## src/rtl/instr_encoder.sv

```systemverilog
// Sequential instruction encoder/loader: packs mnemonic and register-field requests
// into 9-bit words and writes them to instruction memory from address 0 upward.
module instr_encoder #(
  parameter int addr_width  = 8,
  parameter int instr_width = 9
) (
  input  logic                   clk,
  input  logic                   reset,
  input  logic                   start,
  input  logic                   in_valid,
  output logic                   in_ready,
  input  logic [3:0]             in_op,
  input  logic [3:0]             in_ra,
  input  logic [3:0]             in_rb,
  input  logic [3:0]             in_rc,
  output logic                   im_we,
  output logic [addr_width-1:0]  im_addr,
  output logic [instr_width-1:0] im_wdata,
  output logic [addr_width:0]    word_count,
  output logic                   done,
  output logic                   full,
  output logic                   err_illegal
);

  typedef enum logic {
    ST_LOAD,
    ST_DONE
  } state_e;

  typedef enum logic [3:0] {
    OP_AND  = 4'd0,
    OP_SLT  = 4'd1,
    OP_OR   = 4'd2,
    OP_JR   = 4'd3,
    OP_LW   = 4'd4,
    OP_SW   = 4'd5,
    OP_ADD  = 4'd6,
    OP_ADDI = 4'd7,
    OP_SUB  = 4'd8,
    OP_TR   = 4'd9,
    OP_SRL  = 4'd10,
    OP_SRA  = 4'd11,
    OP_SLL  = 4'd12,
    OP_HALT = 4'd13
  } op_e;

  state_e                   state;
  logic [addr_width-1:0]    wr_ptr;
  logic [instr_width-1:0]   enc_word;
  logic                     enc_legal;
  logic                     is_halt;
  logic [3:0]               ra_off;
  logic                     ra_lo, ra_tr, rb_lo, rb_hi, rc_lo, rc_hi, rc_tr;
  logic                     accept;

  assign in_ready = (state == ST_LOAD) && !start && !reset;
  assign accept   = in_valid && in_ready;

  // Register-number offsets are 4-bit subtractions; only the low bits survive
  // once the range check has passed (rb-8 and rc-8 reduce to the low two bits).
  assign ra_off = in_ra - 4'd4;
  assign ra_lo  = (in_ra[3:2] == 2'b01);
  assign ra_tr  = (in_ra >= 4'd4) && (in_ra <= 4'd11);
  assign rb_lo  = (in_rb[3:2] == 2'b00);
  assign rb_hi  = (in_rb[3:2] == 2'b10);
  assign rc_lo  = (in_rc[3:2] == 2'b00);
  assign rc_hi  = (in_rc[3:2] == 2'b10);
  assign rc_tr  = !in_rc[3];
  assign is_halt = (in_op == OP_HALT);

  always_comb begin
    enc_legal = 1'b0;
    enc_word  = '0;
    case (in_op)
      OP_AND, OP_OR, OP_JR: begin
        enc_legal = ra_lo && rb_lo;
        enc_word  = {3'b000, ra_off[1:0], in_rb[1:0], in_op[1:0]};
      end
      OP_SLT: begin
        enc_legal = ra_lo && rb_hi;
        enc_word  = {3'b000, ra_off[1:0], in_rb[1:0], 2'b01};
      end
      OP_LW: begin
        enc_legal = ra_lo && rc_lo;
        enc_word  = {3'b001, ra_off[1:0], in_rc[1:0], 2'b00};
      end
      OP_SW: begin
        enc_legal = ra_lo && rb_lo;
        enc_word  = {3'b001, ra_off[1:0], in_rb[1:0], 2'b01};
      end
      OP_ADD: begin
        enc_legal = ra_lo && rb_lo && rc_hi;
        enc_word  = {3'b010, ra_off[1:0], in_rb[1:0], in_rc[1:0]};
      end
      OP_SUB: begin
        enc_legal = ra_lo && rb_lo && rc_hi;
        enc_word  = {3'b110, ra_off[1:0], in_rb[1:0], in_rc[1:0]};
      end
      OP_ADDI: begin
        enc_legal = ra_lo && rc_lo;
        enc_word  = {3'b011, ra_off[1:0], 2'b00, in_rc[1:0]};
      end
      OP_TR: begin
        enc_legal = ra_tr && rc_tr;
        enc_word  = {3'b100, in_rc[2:0], ra_off[2:0]};
      end
      OP_SRL: begin
        enc_legal = ra_lo && rb_lo;
        enc_word  = {3'b111, ra_off[1:0], in_rb[1:0], 2'b00};
      end
      OP_SRA: begin
        enc_legal = ra_lo && rb_lo;
        enc_word  = {3'b111, ra_off[1:0], in_rb[1:0], 2'b01};
      end
      OP_SLL: begin
        enc_legal = ra_lo && rb_lo;
        enc_word  = {3'b111, ra_off[1:0], in_rb[1:0], 2'b10};
      end
      OP_HALT: begin
        enc_legal = 1'b1;
        enc_word  = 9'b111_00_00_11;
      end
      default: begin
        enc_legal = 1'b0;
        enc_word  = '0;
      end
    endcase
  end

  always_ff @(posedge clk) begin
    if (reset) begin
      state       <= ST_LOAD;
      wr_ptr      <= '0;
      im_we       <= 1'b0;
      im_addr     <= '0;
      im_wdata    <= '0;
      word_count  <= '0;
      done        <= 1'b0;
      full        <= 1'b0;
      err_illegal <= 1'b0;
    end else begin
      im_we       <= 1'b0;
      err_illegal <= 1'b0;
      if (start) begin
        state      <= ST_LOAD;
        wr_ptr     <= '0;
        word_count <= '0;
        done       <= 1'b0;
        full       <= 1'b0;
      end else if (accept) begin
        if (enc_legal) begin
          im_we      <= 1'b1;
          im_addr    <= wr_ptr;
          im_wdata   <= enc_word;
          wr_ptr     <= wr_ptr + 1'b1;
          word_count <= word_count + 1'b1;
          // The last address and HALT both end the load; the pointer still wraps.
          if (is_halt || (&wr_ptr)) begin
            state <= ST_DONE;
            done  <= 1'b1;
            full  <= &wr_ptr;
          end
        end else begin
          err_illegal <= 1'b1;
        end
      end
    end
  end

endmodule

```

## config.mk

```make
export PLATFORM = ihp-sg13g2
export DESIGN_NAME = instr_encoder
export DESIGN_NICKNAME = d
export VERILOG_FILES = /design/src/rtl/instr_encoder.sv
export SDC_FILE = /design/constraint.sdc
export NUM_CORES = 1
export LEC_CHECK = 0
export BUFFER_PORTS_ARGS = -buffer_cell sg13g2_buf_2
export CAP_MARGIN = 0
export CORE_MARGIN = 20
export CORE_UTILIZATION = 51
export CTS_CLUSTER_SIZE = 7
export DETAILED_ROUTE_END_ITERATION = 8
export PLACE_DENSITY_LB_ADDON = 0.08
export SLEW_MARGIN = 0
export SYNTH_ARGS = -nofsm -noshare
export SYNTH_HDL_FRONTEND = slang
export SYNTH_SLANG_ARGS = --single-unit
```

## constraint.sdc

```tcl
create_clock -name clk -period 1.15 [get_ports clk]
set_input_delay 0.0575 -clock clk [delete_from_list [all_inputs] [get_ports clk]]
set_output_delay 0.0575 -clock clk [all_outputs]
set_load 0.02 [all_outputs]
```

Word level (Yosys, flattened, before mapping)
Cells that the tools add are included.
{"block": "op_classes", "addsub": 3, "order_cmp": 2, "n_div": 0, "multipliers": 0, "bitwise": 3, "n_reduce_logical": 26, "shift": 0, "eq_ne": 16, "mux": 4}
{"cell": "$pmux 9 s12", "count": 1}
{"cell": "$eq 4x4->1 const B", "count": 6}
{"cell": "$eq 4x3->1 const B", "count": 4}
{"cell": "$add 9x1->9 const B", "count": 1}
{"cell": "$logic_and 1x1->1", "count": 9}
{"cell": "$add 8x1->8 const B", "count": 1}
{"cell": "$eq 4x2->1 const B", "count": 2}
{"cell": "$reduce_and 8->1", "count": 1}
{"cell": "$reduce_or 7->1", "count": 1}
{"cell": "$pmux 1 s6", "count": 1}
{"cell": "$reduce_and 3->1", "count": 2}
{"cell": "$reduce_or 2->1", "count": 3}
{"cell": "$reduce_or 3->1", "count": 2}
{"cell": "$eq 2x2->1 const B", "count": 2}
{"cell": "$eq 4x1->1 const B", "count": 1}
{"cell": "$ge 4x3->1 const B", "count": 1}
{"cell": "$le 4x4->1 const B", "count": 1}
{"cell": "$logic_not 2->1", "count": 2}
{"cell": "$logic_not 4->1", "count": 1}
{"cell": "$logic_not 1->1", "count": 3}
{"cell": "$not 1->1", "count": 3}
{"cell": "$sub 3x3->3 const B", "count": 1}
{"cell": "$eq 2x1->1 const B", "count": 1}
{"cell": "$mux 1", "count": 2}
{"cell": "other kinds (2)", "count": 2}
{"block": "word_totals", "mem_count": 0, "wordCells": 62, "mem_bits_rw": 0, "mem_bits_ro": 0, "register_bits": 38, "latch_bits": 0, "inputBits": 20}

Depth between registers and ports, before layout
Gate-level depths: netlist (run 1).
{"block": "logic_depth", "word_depth": 6, "ltp_mapped": 9, "ltp_nobuf": 6}

Worst setup path after synthesis (run 1)
Ideal clock, no wire load.
{"block": "synth_path", "kind": "input to register", "start": "in reset", "end": "reg word_count[2]", "path_slack_ns": -0.007, "path_buffers": 3, "arrival_time_ns": 1.039, "t_required_ns": 1.032, "setup_time_ns": 0.118, "stages": 9, "cell_sequence": "buf_8 > or2_1 > buf_4 > nor2_2 > nand2_1 > nor2_1 > buf_4 > nand4_1 > mux2_1"}
{"block": "synth_via", "elab_chain_len": 4, "elab_cells_between_ends": 5, "cone_classes": "reduce/logical (5)"}
{"item": "from (decl)", "line": "8", "source": "input logic reset,"}
{"item": "$logic_not 1->1", "line": "56", "source": "assign in_ready = (state == ST_LOAD) && !start && !reset;"}
{"item": "$logic_and 1x1->1", "line": "56"}
{"item": "named net in_ready", "line": "11", "source": "output logic in_ready,"}
{"item": "$logic_and 1x1->1", "line": "57", "source": "assign accept = in_valid && in_ready;"}
{"item": "$reduce_and 2->1 (no source line)"}
{"item": "to (signal assigned)", "line": "156", "source": "word_count <= word_count + 1'b1;"}
{"item": "to (decl)", "line": "19", "source": "output logic [addr_width:0] word_count,"}
The timed path passes the listed nets, and every way through them passes these cells.
A chain may end at the register's enable or synchronous reset.

Worst setup path after layout (run 1)
{"block": "layout_path", "start": "in in_op[0]", "end": "reg im_wdata[3]"}
{"block": "layout_via", "elab_chain_len": 4, "elab_cells_between_ends": 21, "cone_classes": "eq/ne (13); mux (2); reduce/logical (6)"}
{"item": "from (decl)", "line": "12", "source": "input logic [3:0] in_op,"}
{"item": "$eq 4x4->1 (tied with other cells)", "line": "74", "source": "case (in_op)"}
{"item": "$reduce_or 7->1 (no source line) / $reduce_or 2->1 (equally long branches)"}
{"item": "$pmux 1 s6", "line": "74"}
{"item": "$reduce_and 3->1 (no source line)"}
{"item": "to (signal assigned)", "line": "154", "source": "im_wdata <= enc_word;"}
{"item": "to (decl)", "line": "18", "source": "output logic [instr_width-1:0] im_wdata,"}
Several ways; a longest one is shown, not always the timed one.

==> results.cfg, run 1 <==
[run_status]
status = finished, final reports clean

[pwr]
switchingPower_w = 0.000472
swShare_pct = 17.5
power_leakage_nw = 166
intPower_w = 0.00222
combPwrFrac_pct = 11.6
p_seq_share_pct = 66.4
p_per_area_nw_per_um2 = 472
finalPower_w = 0.00269
pwr-share-clk_pct = 21.9
ir_worst_vdd_v = 0.00536

[critical_path]
end_kind = flip-flop
worstSetupStartpoint = in_op[0]
arrival_ns = 1.24
crit_fanout = 6
worstPathRequired_ns = 1.24
crit_type = primary input to flip-flop
rr_startpoint = wr_ptr[3]
startpoint_type = primary input

[synth]
syn_inst = 279
ys_seq_elements = 38
synth-xor-area-share_pct = 0.996
synth_compound_area_share_pct = 14.7
ys.flop_type = dfrbpq_1
syn_area_sq_um = 4370
synth_comb_area_leader = simple AND/OR/NAND/NOR gates
synth.avg_cell_area_sq_um = 15.7
synth_cell_types = 35
synth_simple_gate_area_share_pct = 27.2
yosys_warnings = 1
muxShareOfSynthArea_pct = 6.64
seq_area_frac_synth_pct = 42.6

[global_routing]
grt_usage_pct = 7.14
grt_first_pass_wirelength_microns = 14100
grt_overflow = 0
grt_max_degree = 9
grt_pass1_vias = 2398
antenna_found_initial = 0

[clocking]
clk_latency_ns = 0.23
cts_buffer_depth = 2
clock-sinks = 38
cts_buffers = 9
cts_max_level = 3
clk_pin_slew_worst_paths_ns = 0.04
cts_root_buffer = buf_4
cts_tree = done

[floorplan]
tap_cells = 0
coreArea_sq_um = 8010
die-area_sq_um = 17600
dieHeight_microns = 133
die_x_microns = 133
ios = 51
start_util_pct = 54.6
fp-row-count = 23

[timing]
worst_slack_ns = 0.00342
slew_headroom_pct = 90.9
fmax_mhz = 872
hold_violations = 0
skew_ns = 0.00999
setup_viol = 0
rsz0062_at_grt = true
min_period_ns = 1.15
drv_slew = 0
tightest_slew_ns = 0.227
finalCritPeriodShare_pct = 99.7
drv_fanout = 0

[placement]
place_congestion = 0.509
place_ws_ns = -0.206
dpl.cell_count = 413
port_buffers = 50
dp_hpwl_microns = 7100
place_area_sq_um = 5450

[layout]
layout_common_cells = 61 x buf_1, 58 x buf_2, 38 x dfrbpq_1, 38 x tiehi, 31 x o21ai_1
design_area_sq_um = 5700
fin_cells = 432
n_fill_cell = 437
post-route-util_pct = 71.2
syn_to_final_growth_pct = 30.5
drive_above_1_share_pct = 21.3
final_common_cell = buf_1
final_nets = 452
num_antenna_cells = 0

[detailed_routing]
ant_nets = 0
dr_wl_metal3_microns = 4130
wl_per_cell_microns = 20.8
drtPass1Iterations = 4
drt_wl_total_microns = 9000
wl_metal4_microns = 128
drt-initial-drc-count = 85
top_layer = Metal4
vias_per_cell = 5.46
wl_metal2_microns = 4740
vias = 2359
drc = 0

[hold_path]
worstHoldPathType = primary input to flip-flop
hold_start = in_valid

[job]
drv_cap = 0
## synth_stat cells (4+ instances only)
library cell / n / area share [%]
nor2_1: 22 / 3.7
nand2_1: 10 / 1.7
nand2b_1: 5 / 1.0
nor3_1: 5 / 1.0
dfrbpq_1: 38 / 43
nand4_1: 7 / 1.7
mux2_1: 16 / 6.6
a21o_1: 4 / 1.2
buf_1: 10 / 1.7
a21oi_1: 24 / 5.0
nor2b_1: 7 / 1.5
and2_1: 20 / 4.2
buf_4: 4 / 1.3
o21ai_1: 31 / 6.4
buf_8: 6 / 3.2
a22oi_1: 6 / 1.5
inv_1: 5 / 0.62
nand3_1: 25 / 5.2
## power groups by stage
| stage | Combinational (W) | Clock, W | Sequential [W] |
|---|---|---|---|
| after global placement | 0.000289 | 0 | 0.00181 |
| after detailed placement | 0.000292 | 0 | 0.00181 |
| after global routing | 0.000343 | 0.000660 | 0.00179 |
| final | 0.000313 | 0.000591 | 0.00179 |
| after floorplan | 0.000183 | 0 | 0.00181 |
| after CTS | 0.000294 | 0.000608 | 0.00179 |
## through the flow
step | hold slack (ns) | TNS [ns]
after floorplan | 0.151 | -0.00320
after global placement | 0.253 | -3.34
after detailed placement | 0.257 | -4.14
after CTS | 0.0167 | 0
after global routing | 0.0251 | -0.0937
final | 0.0380 | 0
## worst max-delay path, cell delays in order
cell	delay, ns
buf_2	0.08
nor2b_1	0.09
and3_1	0.09
or4_1	0.23
a221oi_1	0.23
buf_2	0.17
buf_8	0.09
o21ai_1	0.10
a21oi_2	0.10
## path summary, 6_finish.rpt
check / end / slack, ns / cells past startpoint
max: im_wdata[3] / 0.003 / 9
min: im_we / 0.04 / 3
max reg2reg: full / 0.09 / 6
min reg2reg: im_wdata[6] / 0.30 / 2
## cell families after synthesis
group / Yosys count
AOI/OAI and AO/OA: 67
xor gates and xnor gates: 3
buffers and inverters: 29
DFF: 38
muxes: 16
other: 1
and+or+nand+nor: 125
## repair_timing
item / in CTS / in global routing
setup endpoints to repair: 0 / 21
setup buffers: 0 / 8
resized for setup: 0 / 8
hold buffers: 0 / 0
## state kept, by name (all words and copies together), names as in the netlist
name	count
wr_ptr	8
im_we	1
err_illegal	1
full	1
im_addr	8
im_wdata	9
word_count	9
state	1
## layer usage
metal / up-vias / global-route usage, %
Metal2: 1049 / 17.5
Metal4: 0 / 0.0269
Metal3: 30 / 11.8
Metal1: 1280 / -
Metal5: - / 0
## area by class of cell
class / instances / area [sq um] / share of cell area, %
clock buffer: 9 / 131 / 2.29
clock inverter: 2 / 10.9 / 0.191
inverter: 6 / 34.5 / 0.605
multi-input combinational: 211 / 2200 / 38.7
sequential: 38 / 1860 / 32.6
tie: 38 / 276 / 4.84
timing repair buffer: 128 / 1180 / 20.8
Power figures use the tool's default switching activity.
==> run 2: changes to the inputs <==
Settings changed: CORE_ASPECT_RATIO from default to 0.75, CORE_UTILIZATION 51 to 61.
Clock period 1.15 ns to 1.37 ns, I/O delays scaled along.
==> run 2 against run 1 <==
  * Flip-flop and latch count is the same
  * Clock power fell by 18%
  * Worst hold slack improved by 0.033 ns
  * Via count is 5.0% lower
  * Count of clock-buffer cells in the layout did not move
  * Sequential power is 16% lower
  * Largest power group unchanged
  * Clock skew decreased by 0.0058 ns
  * Cell count shrank 8.1%
  * First-iteration DRC count rose by 16%
  * Highest routed layer unchanged
  * Largest cell class unchanged
==> results.cfg, run 2 (synthesized netlist as in run 1, its figures left out) <==
[run_status]
status = finished, final reports clean

[floorplan]
dieHeight_microns = 113
fp-row-count = 18
coreArea_sq_um = 6630
die_x_microns = 138
tap_cells = 0
ios = 51
start_util_pct = 65.9
die-area_sq_um = 15600

[detailed_routing]
drtPass1Iterations = 4
vias = 2242
dr_wl_metal3_microns = 4060
drt-initial-drc-count = 99
drt_wl_total_microns = 8460
ant_nets = 0
vias_per_cell = 5.65
wl_metal2_microns = 4170
wl_per_cell_microns = 21.3
wl_metal4_microns = 226
drc = 0

[layout]
design_area_sq_um = 5300
syn_to_final_growth_pct = 21.3
layout_common_cells = 53 x buf_2, 38 x dfrbpq_1, 38 x tiehi
reg_top3 = im_wdata: 9 flops, word_count: 9 flops
final_nets = 417
drive_above_1_share_pct = 18.6
num_antenna_cells = 0
final_common_cell = buf_2

[placement]
dp_hpwl_microns = 7010
place_congestion = 0.525
place_area_sq_um = 5160
port_buffers = 50

[clocking]
clk_latency_ns = 0.22
cts_root_buffer = buf_4
clk_pin_slew_worst_paths_ns = 0.04
post_cts_resized = 0
cts_setup_buffers = 0
cts_hold_buf = 0
cts_buffers = 9
cts_max_level = 3
clock-sinks = 38
cts_tree = done
cts_buffer_depth = 2

[critical_path]
max_stage_delay_ns = 0.22
crit_fanout = 8
worstPathRequired_ns = 1.47
arrival_ns = 1.32
crit_type = primary input to flip-flop
crit_cells = 8
startpoint_type = primary input
crit_chain = buf_2 > or4_1 > o21ai_1 > nor4_1 > o21ai_1 > buf_1 > nand4_1 > mux2_1
end_kind = flip-flop
crit_buf_inv = 2
cp_common_cell = o21ai_1
reg2reg_depth = 6
cpMaxStageDelayCell = or4_1
cp_top_family = simple AND/OR/NAND/NOR gates

[pwr]
ir_worst_vdd_v = 0.00298
power_leakage_nw = 111
p_per_area_nw_per_um2 = 416
finalPower_w = 0.00220

[timing]
skew_ns = 0.00415
drv_slew = 0
setup_viol = 0
hold_violations = 0
finalCritPeriodShare_pct = 88.5
tightest_slew_ns = 0.264
slew_headroom_pct = 89.5
drv_fanout = 0
min_period_ns = 1.21
fmax_mhz = 824
tns_ns = 0
rsz0062_at_grt = false

[global_routing]
grt_max_degree = 9
antenna_found_initial = 0
grt_overflow = 0
grt_usage_pct = 8.01
grt_first_pass_wirelength_microns = 14300
grt_pass1_vias = 2372

[hold_path]
hold_depth = 3
worstHoldPathType = primary input to flip-flop

[job]
drv_cap = 0
run 2: changes by cell type in the layout (fill, tap and decap cells not counted), moves of 2 or more:
cell	before	now
buf_1	61	37
buf_2	58	53
buf_8	6	3
buf_4	11	9
nor2_1	20	22
nor2_2	4	2
run 2: worst paths after layout:
kind                               startpoint            end  slack [ns]
worst min-delay path                 in_valid          im_we        0.07
worst max register to register  word_count[1]  word_count[8]        0.16
worst max-delay path                 in_op[2]      wr_ptr[6]        0.16
worst min register to register    im_wdata[4]    im_wdata[4]        0.31
run 2: area by class of cell:
type | count | area [sq um]
clock inverter | 2 | 10.9
sequential | 38 | 1860
inverter | 6 | 34.5
tie | 38 | 276
fill | 299 | 1330
clock buffer | 9 | 131
timing repair buffer | 93 | 820
multi-input combinational | 211 | 2170
run 2: per-layer routing:
layer   GRT usage (%)  part of all wire, %  vias up
Metal1              -                    -     1214
Metal4         0.0936                  2.7        0
Metal3           13.3                   48       55
Metal5              0                    0        -
Metal2           19.6                   49      973
run 2: per-stage QoR:
step                      std cells  setup slack (ns)  utilization [%]  hold WS, ns
after CTS                       397             0.142             80.0       0.0558
final                           397             0.157             80.0       0.0708
after global routing            397            0.0251             80.0       0.0556
after detailed placement        386           -0.0420             77.8        0.296
after global placement          386            0.0401             77.8        0.291
after floorplan                 316             0.202                -        0.182
run 2: report_power, final:
part	internal, W	switching (W)	total, W
Combinational	0.0000822	0.000133	0.000215
Sequential	0.00150	0.000000924	0.00150
Clock	0.000245	0.000242	0.000487
run 2: worst min-delay path: cells and delay by family:
family	cells	cell delay (ns)
buffers and inverters	1	0.06
and+or+nand+nor	2	0.13
==> run 3: changes to the inputs <==
==> constraint.sdc (replaced) <==
create_clock -name clk -period 1.37 [get_ports clk]
set_input_delay 0.274 -clock clk [delete_from_list [all_inputs] [get_ports clk]]
set_output_delay 0.274 -clock clk [all_outputs]
set_load 0.02 [all_outputs]
==> run 3 against run 2 <==
  * The flow now finishes with violations (setup timing)
  * Global-route usage rose by 0.072 points
  * Register-to-register slack gained 0.06 ns
  * Combinational power rose by 27%
  * Clock power grew 3%
  * Flip-flop and latch count unchanged
  * Worst setup slack worse by 0.16 ns
  * Worst hold slack better by 0.16 ns
  * Cell count grew 8.3%
  * Critical path type unchanged
  * Critical endpoint is now wr_ptr[3]
==> results.cfg, run 3 (synthesized netlist as in run 1, its figures left out) <==
[timing]
hold_violations = 0
tightest_slew_ns = 0.238
skew_ns = 0.00845
setup_viol = 1
fin_hold_ws_ns = 0.230
slew_headroom_pct = 90.5
drv_fanout = 0
finalCritPeriodShare_pct = 100
drv_slew = 0
worst_slack_ns = -0.00591
fmax_mhz = 727
min_period_ns = 1.38

[global_routing]
grt_overflow = 0
grt_pass1_vias = 2508
grt_max_degree = 9
antenna_found_initial = 0
grt_first_pass_wirelength_microns = 14500
grt_usage_pct = 8.08

[clocking]
clk_latency_ns = 0.23
clock-sinks = 38
cts_tree = done
cts_root_buffer = buf_4
cts_buffer_depth = 2
cts_buffers = 9
cts_hold_buf = 0
cts_max_level = 3
clk_pin_slew_worst_paths_ns = 0.05

[placement]
dp_hpwl_microns = 7020
dpl.cell_count = 404
port_buffers = 50
place_congestion = 0.519
place_ws_ns = -0.147

[detailed_routing]
vias = 2462
drtPass1Iterations = 4
drt-initial-drc-count = 106
wl_per_cell_microns = 21.3
ant_nets = 0
drc = 0
vias_per_cell = 5.73
drt_wl_total_microns = 9150

[layout]
num_antenna_cells = 0
final_common_cell = buf_2
drive_above_1_share_pct = 21.9
fin_cells = 430
reg_top3 = im_wdata: 9 flops, word_count: 9 flops
layout_common_cells = 63 x buf_2, 54 x buf_1, 38 x dfrbpq_1, 38 x tiehi, 31 x o21ai_1
final_nets = 450
syn_to_final_growth_pct = 29.5
post-route-util_pct = 85.4

[critical_path]
startpoint_type = primary input
crit_fanout = 7
crit_chain = buf_4 > or2_1 > nor4_2 > or4_1 > a221oi_1 > buf_2 > buf_1 > nor3_1 > mux2_1
rr_startpoint = wr_ptr[1]
cpMaxStageDelayCell = nor4_2
max_stage_delay_ns = 0.20
crit_buf_inv = 3
crit_type = primary input to flip-flop
cp_top_family = simple AND/OR/NAND/NOR gates
end_kind = flip-flop
arrival_ns = 1.49
worstPathRequired_ns = 1.48
worstSetupStartpoint = in_op[1]

[floorplan]
coreArea_sq_um = 6630
dieHeight_microns = 113
start_util_pct = 65.9
tap_cells = 0
ios = 51
fp-row-count = 18
die_x_microns = 138
die-area_sq_um = 15600

[hold_path]
worstHoldPathType = primary input to flip-flop
hold_start = in_valid

[job]
drv_cap = 0

[pwr]
p_per_area_nw_per_um2 = 402
power_leakage_nw = 98.9
ir_worst_vdd_v = 0.00528

[run_status]
violations = setup timing
status = finished with violations
run 3: per-stage QoR:
stage | instance area [sq um] | total power (W) | TNS [ns]
final | 5660 | 0.00228 | -0.00591
after global routing | 5660 | 0.00236 | -0.651
after CTS | 5470 | 0.00225 | 0
after detailed placement | 5330 | 0.00175 | -3.70
after global placement | 5330 | 0.00175 | -3.45
after floorplan | 4640 | 0.00168 | 0
run 3: final timing paths:
path / cells after the start / slack [ns] / end
worst min register to register: 2 / 0.31 / im_addr[7]
worst max register to register: 6 / 0.22 / state
worst min-delay path: 3 / 0.23 / im_we
worst max-delay path: 9 / -0.006 / wr_ptr[3]
run 3: metal layers:
layer   GRT usage [%]  routed length [microns]  vias to the layer above
Metal2           19.4                     4440                     1101
Metal1              -                        -                     1278
Metal4              0                      342                        2
Metal5              0                        7                        -
Metal3           13.7                     4360                       81
run 3: report_power, final:
group	internal, W	switching [W]
Sequential	0.00150	0.000000923
Combinational	0.000123	0.000150
Clock	0.000245	0.000257
Total	0.00187	0.000408
run 3: final cells by class:
class / instances / area, sq um
sequential: 38 / 1860
timing repair buffer: 126 / 1150
multi-input combinational: 211 / 2200
clock inverter: 2 / 10.9
inverter: 6 / 34.5
clock buffer: 9 / 131
fill: 256 / 971
tie: 38 / 276
run 3: worst min-delay path, delay by kind of cell:
family	cells	cell delay, ns
buffers and inverters	1	0.07
and+or+nand+nor	2	0.09
run 3: timing repair:
| action | 4_1_cts | 5_1_grt |
|---|---|---|
| resized for setup | 0 | 9 |
| setup buffers | 0 | 15 |
| endpoints found under the setup margin | 0 | 5 |
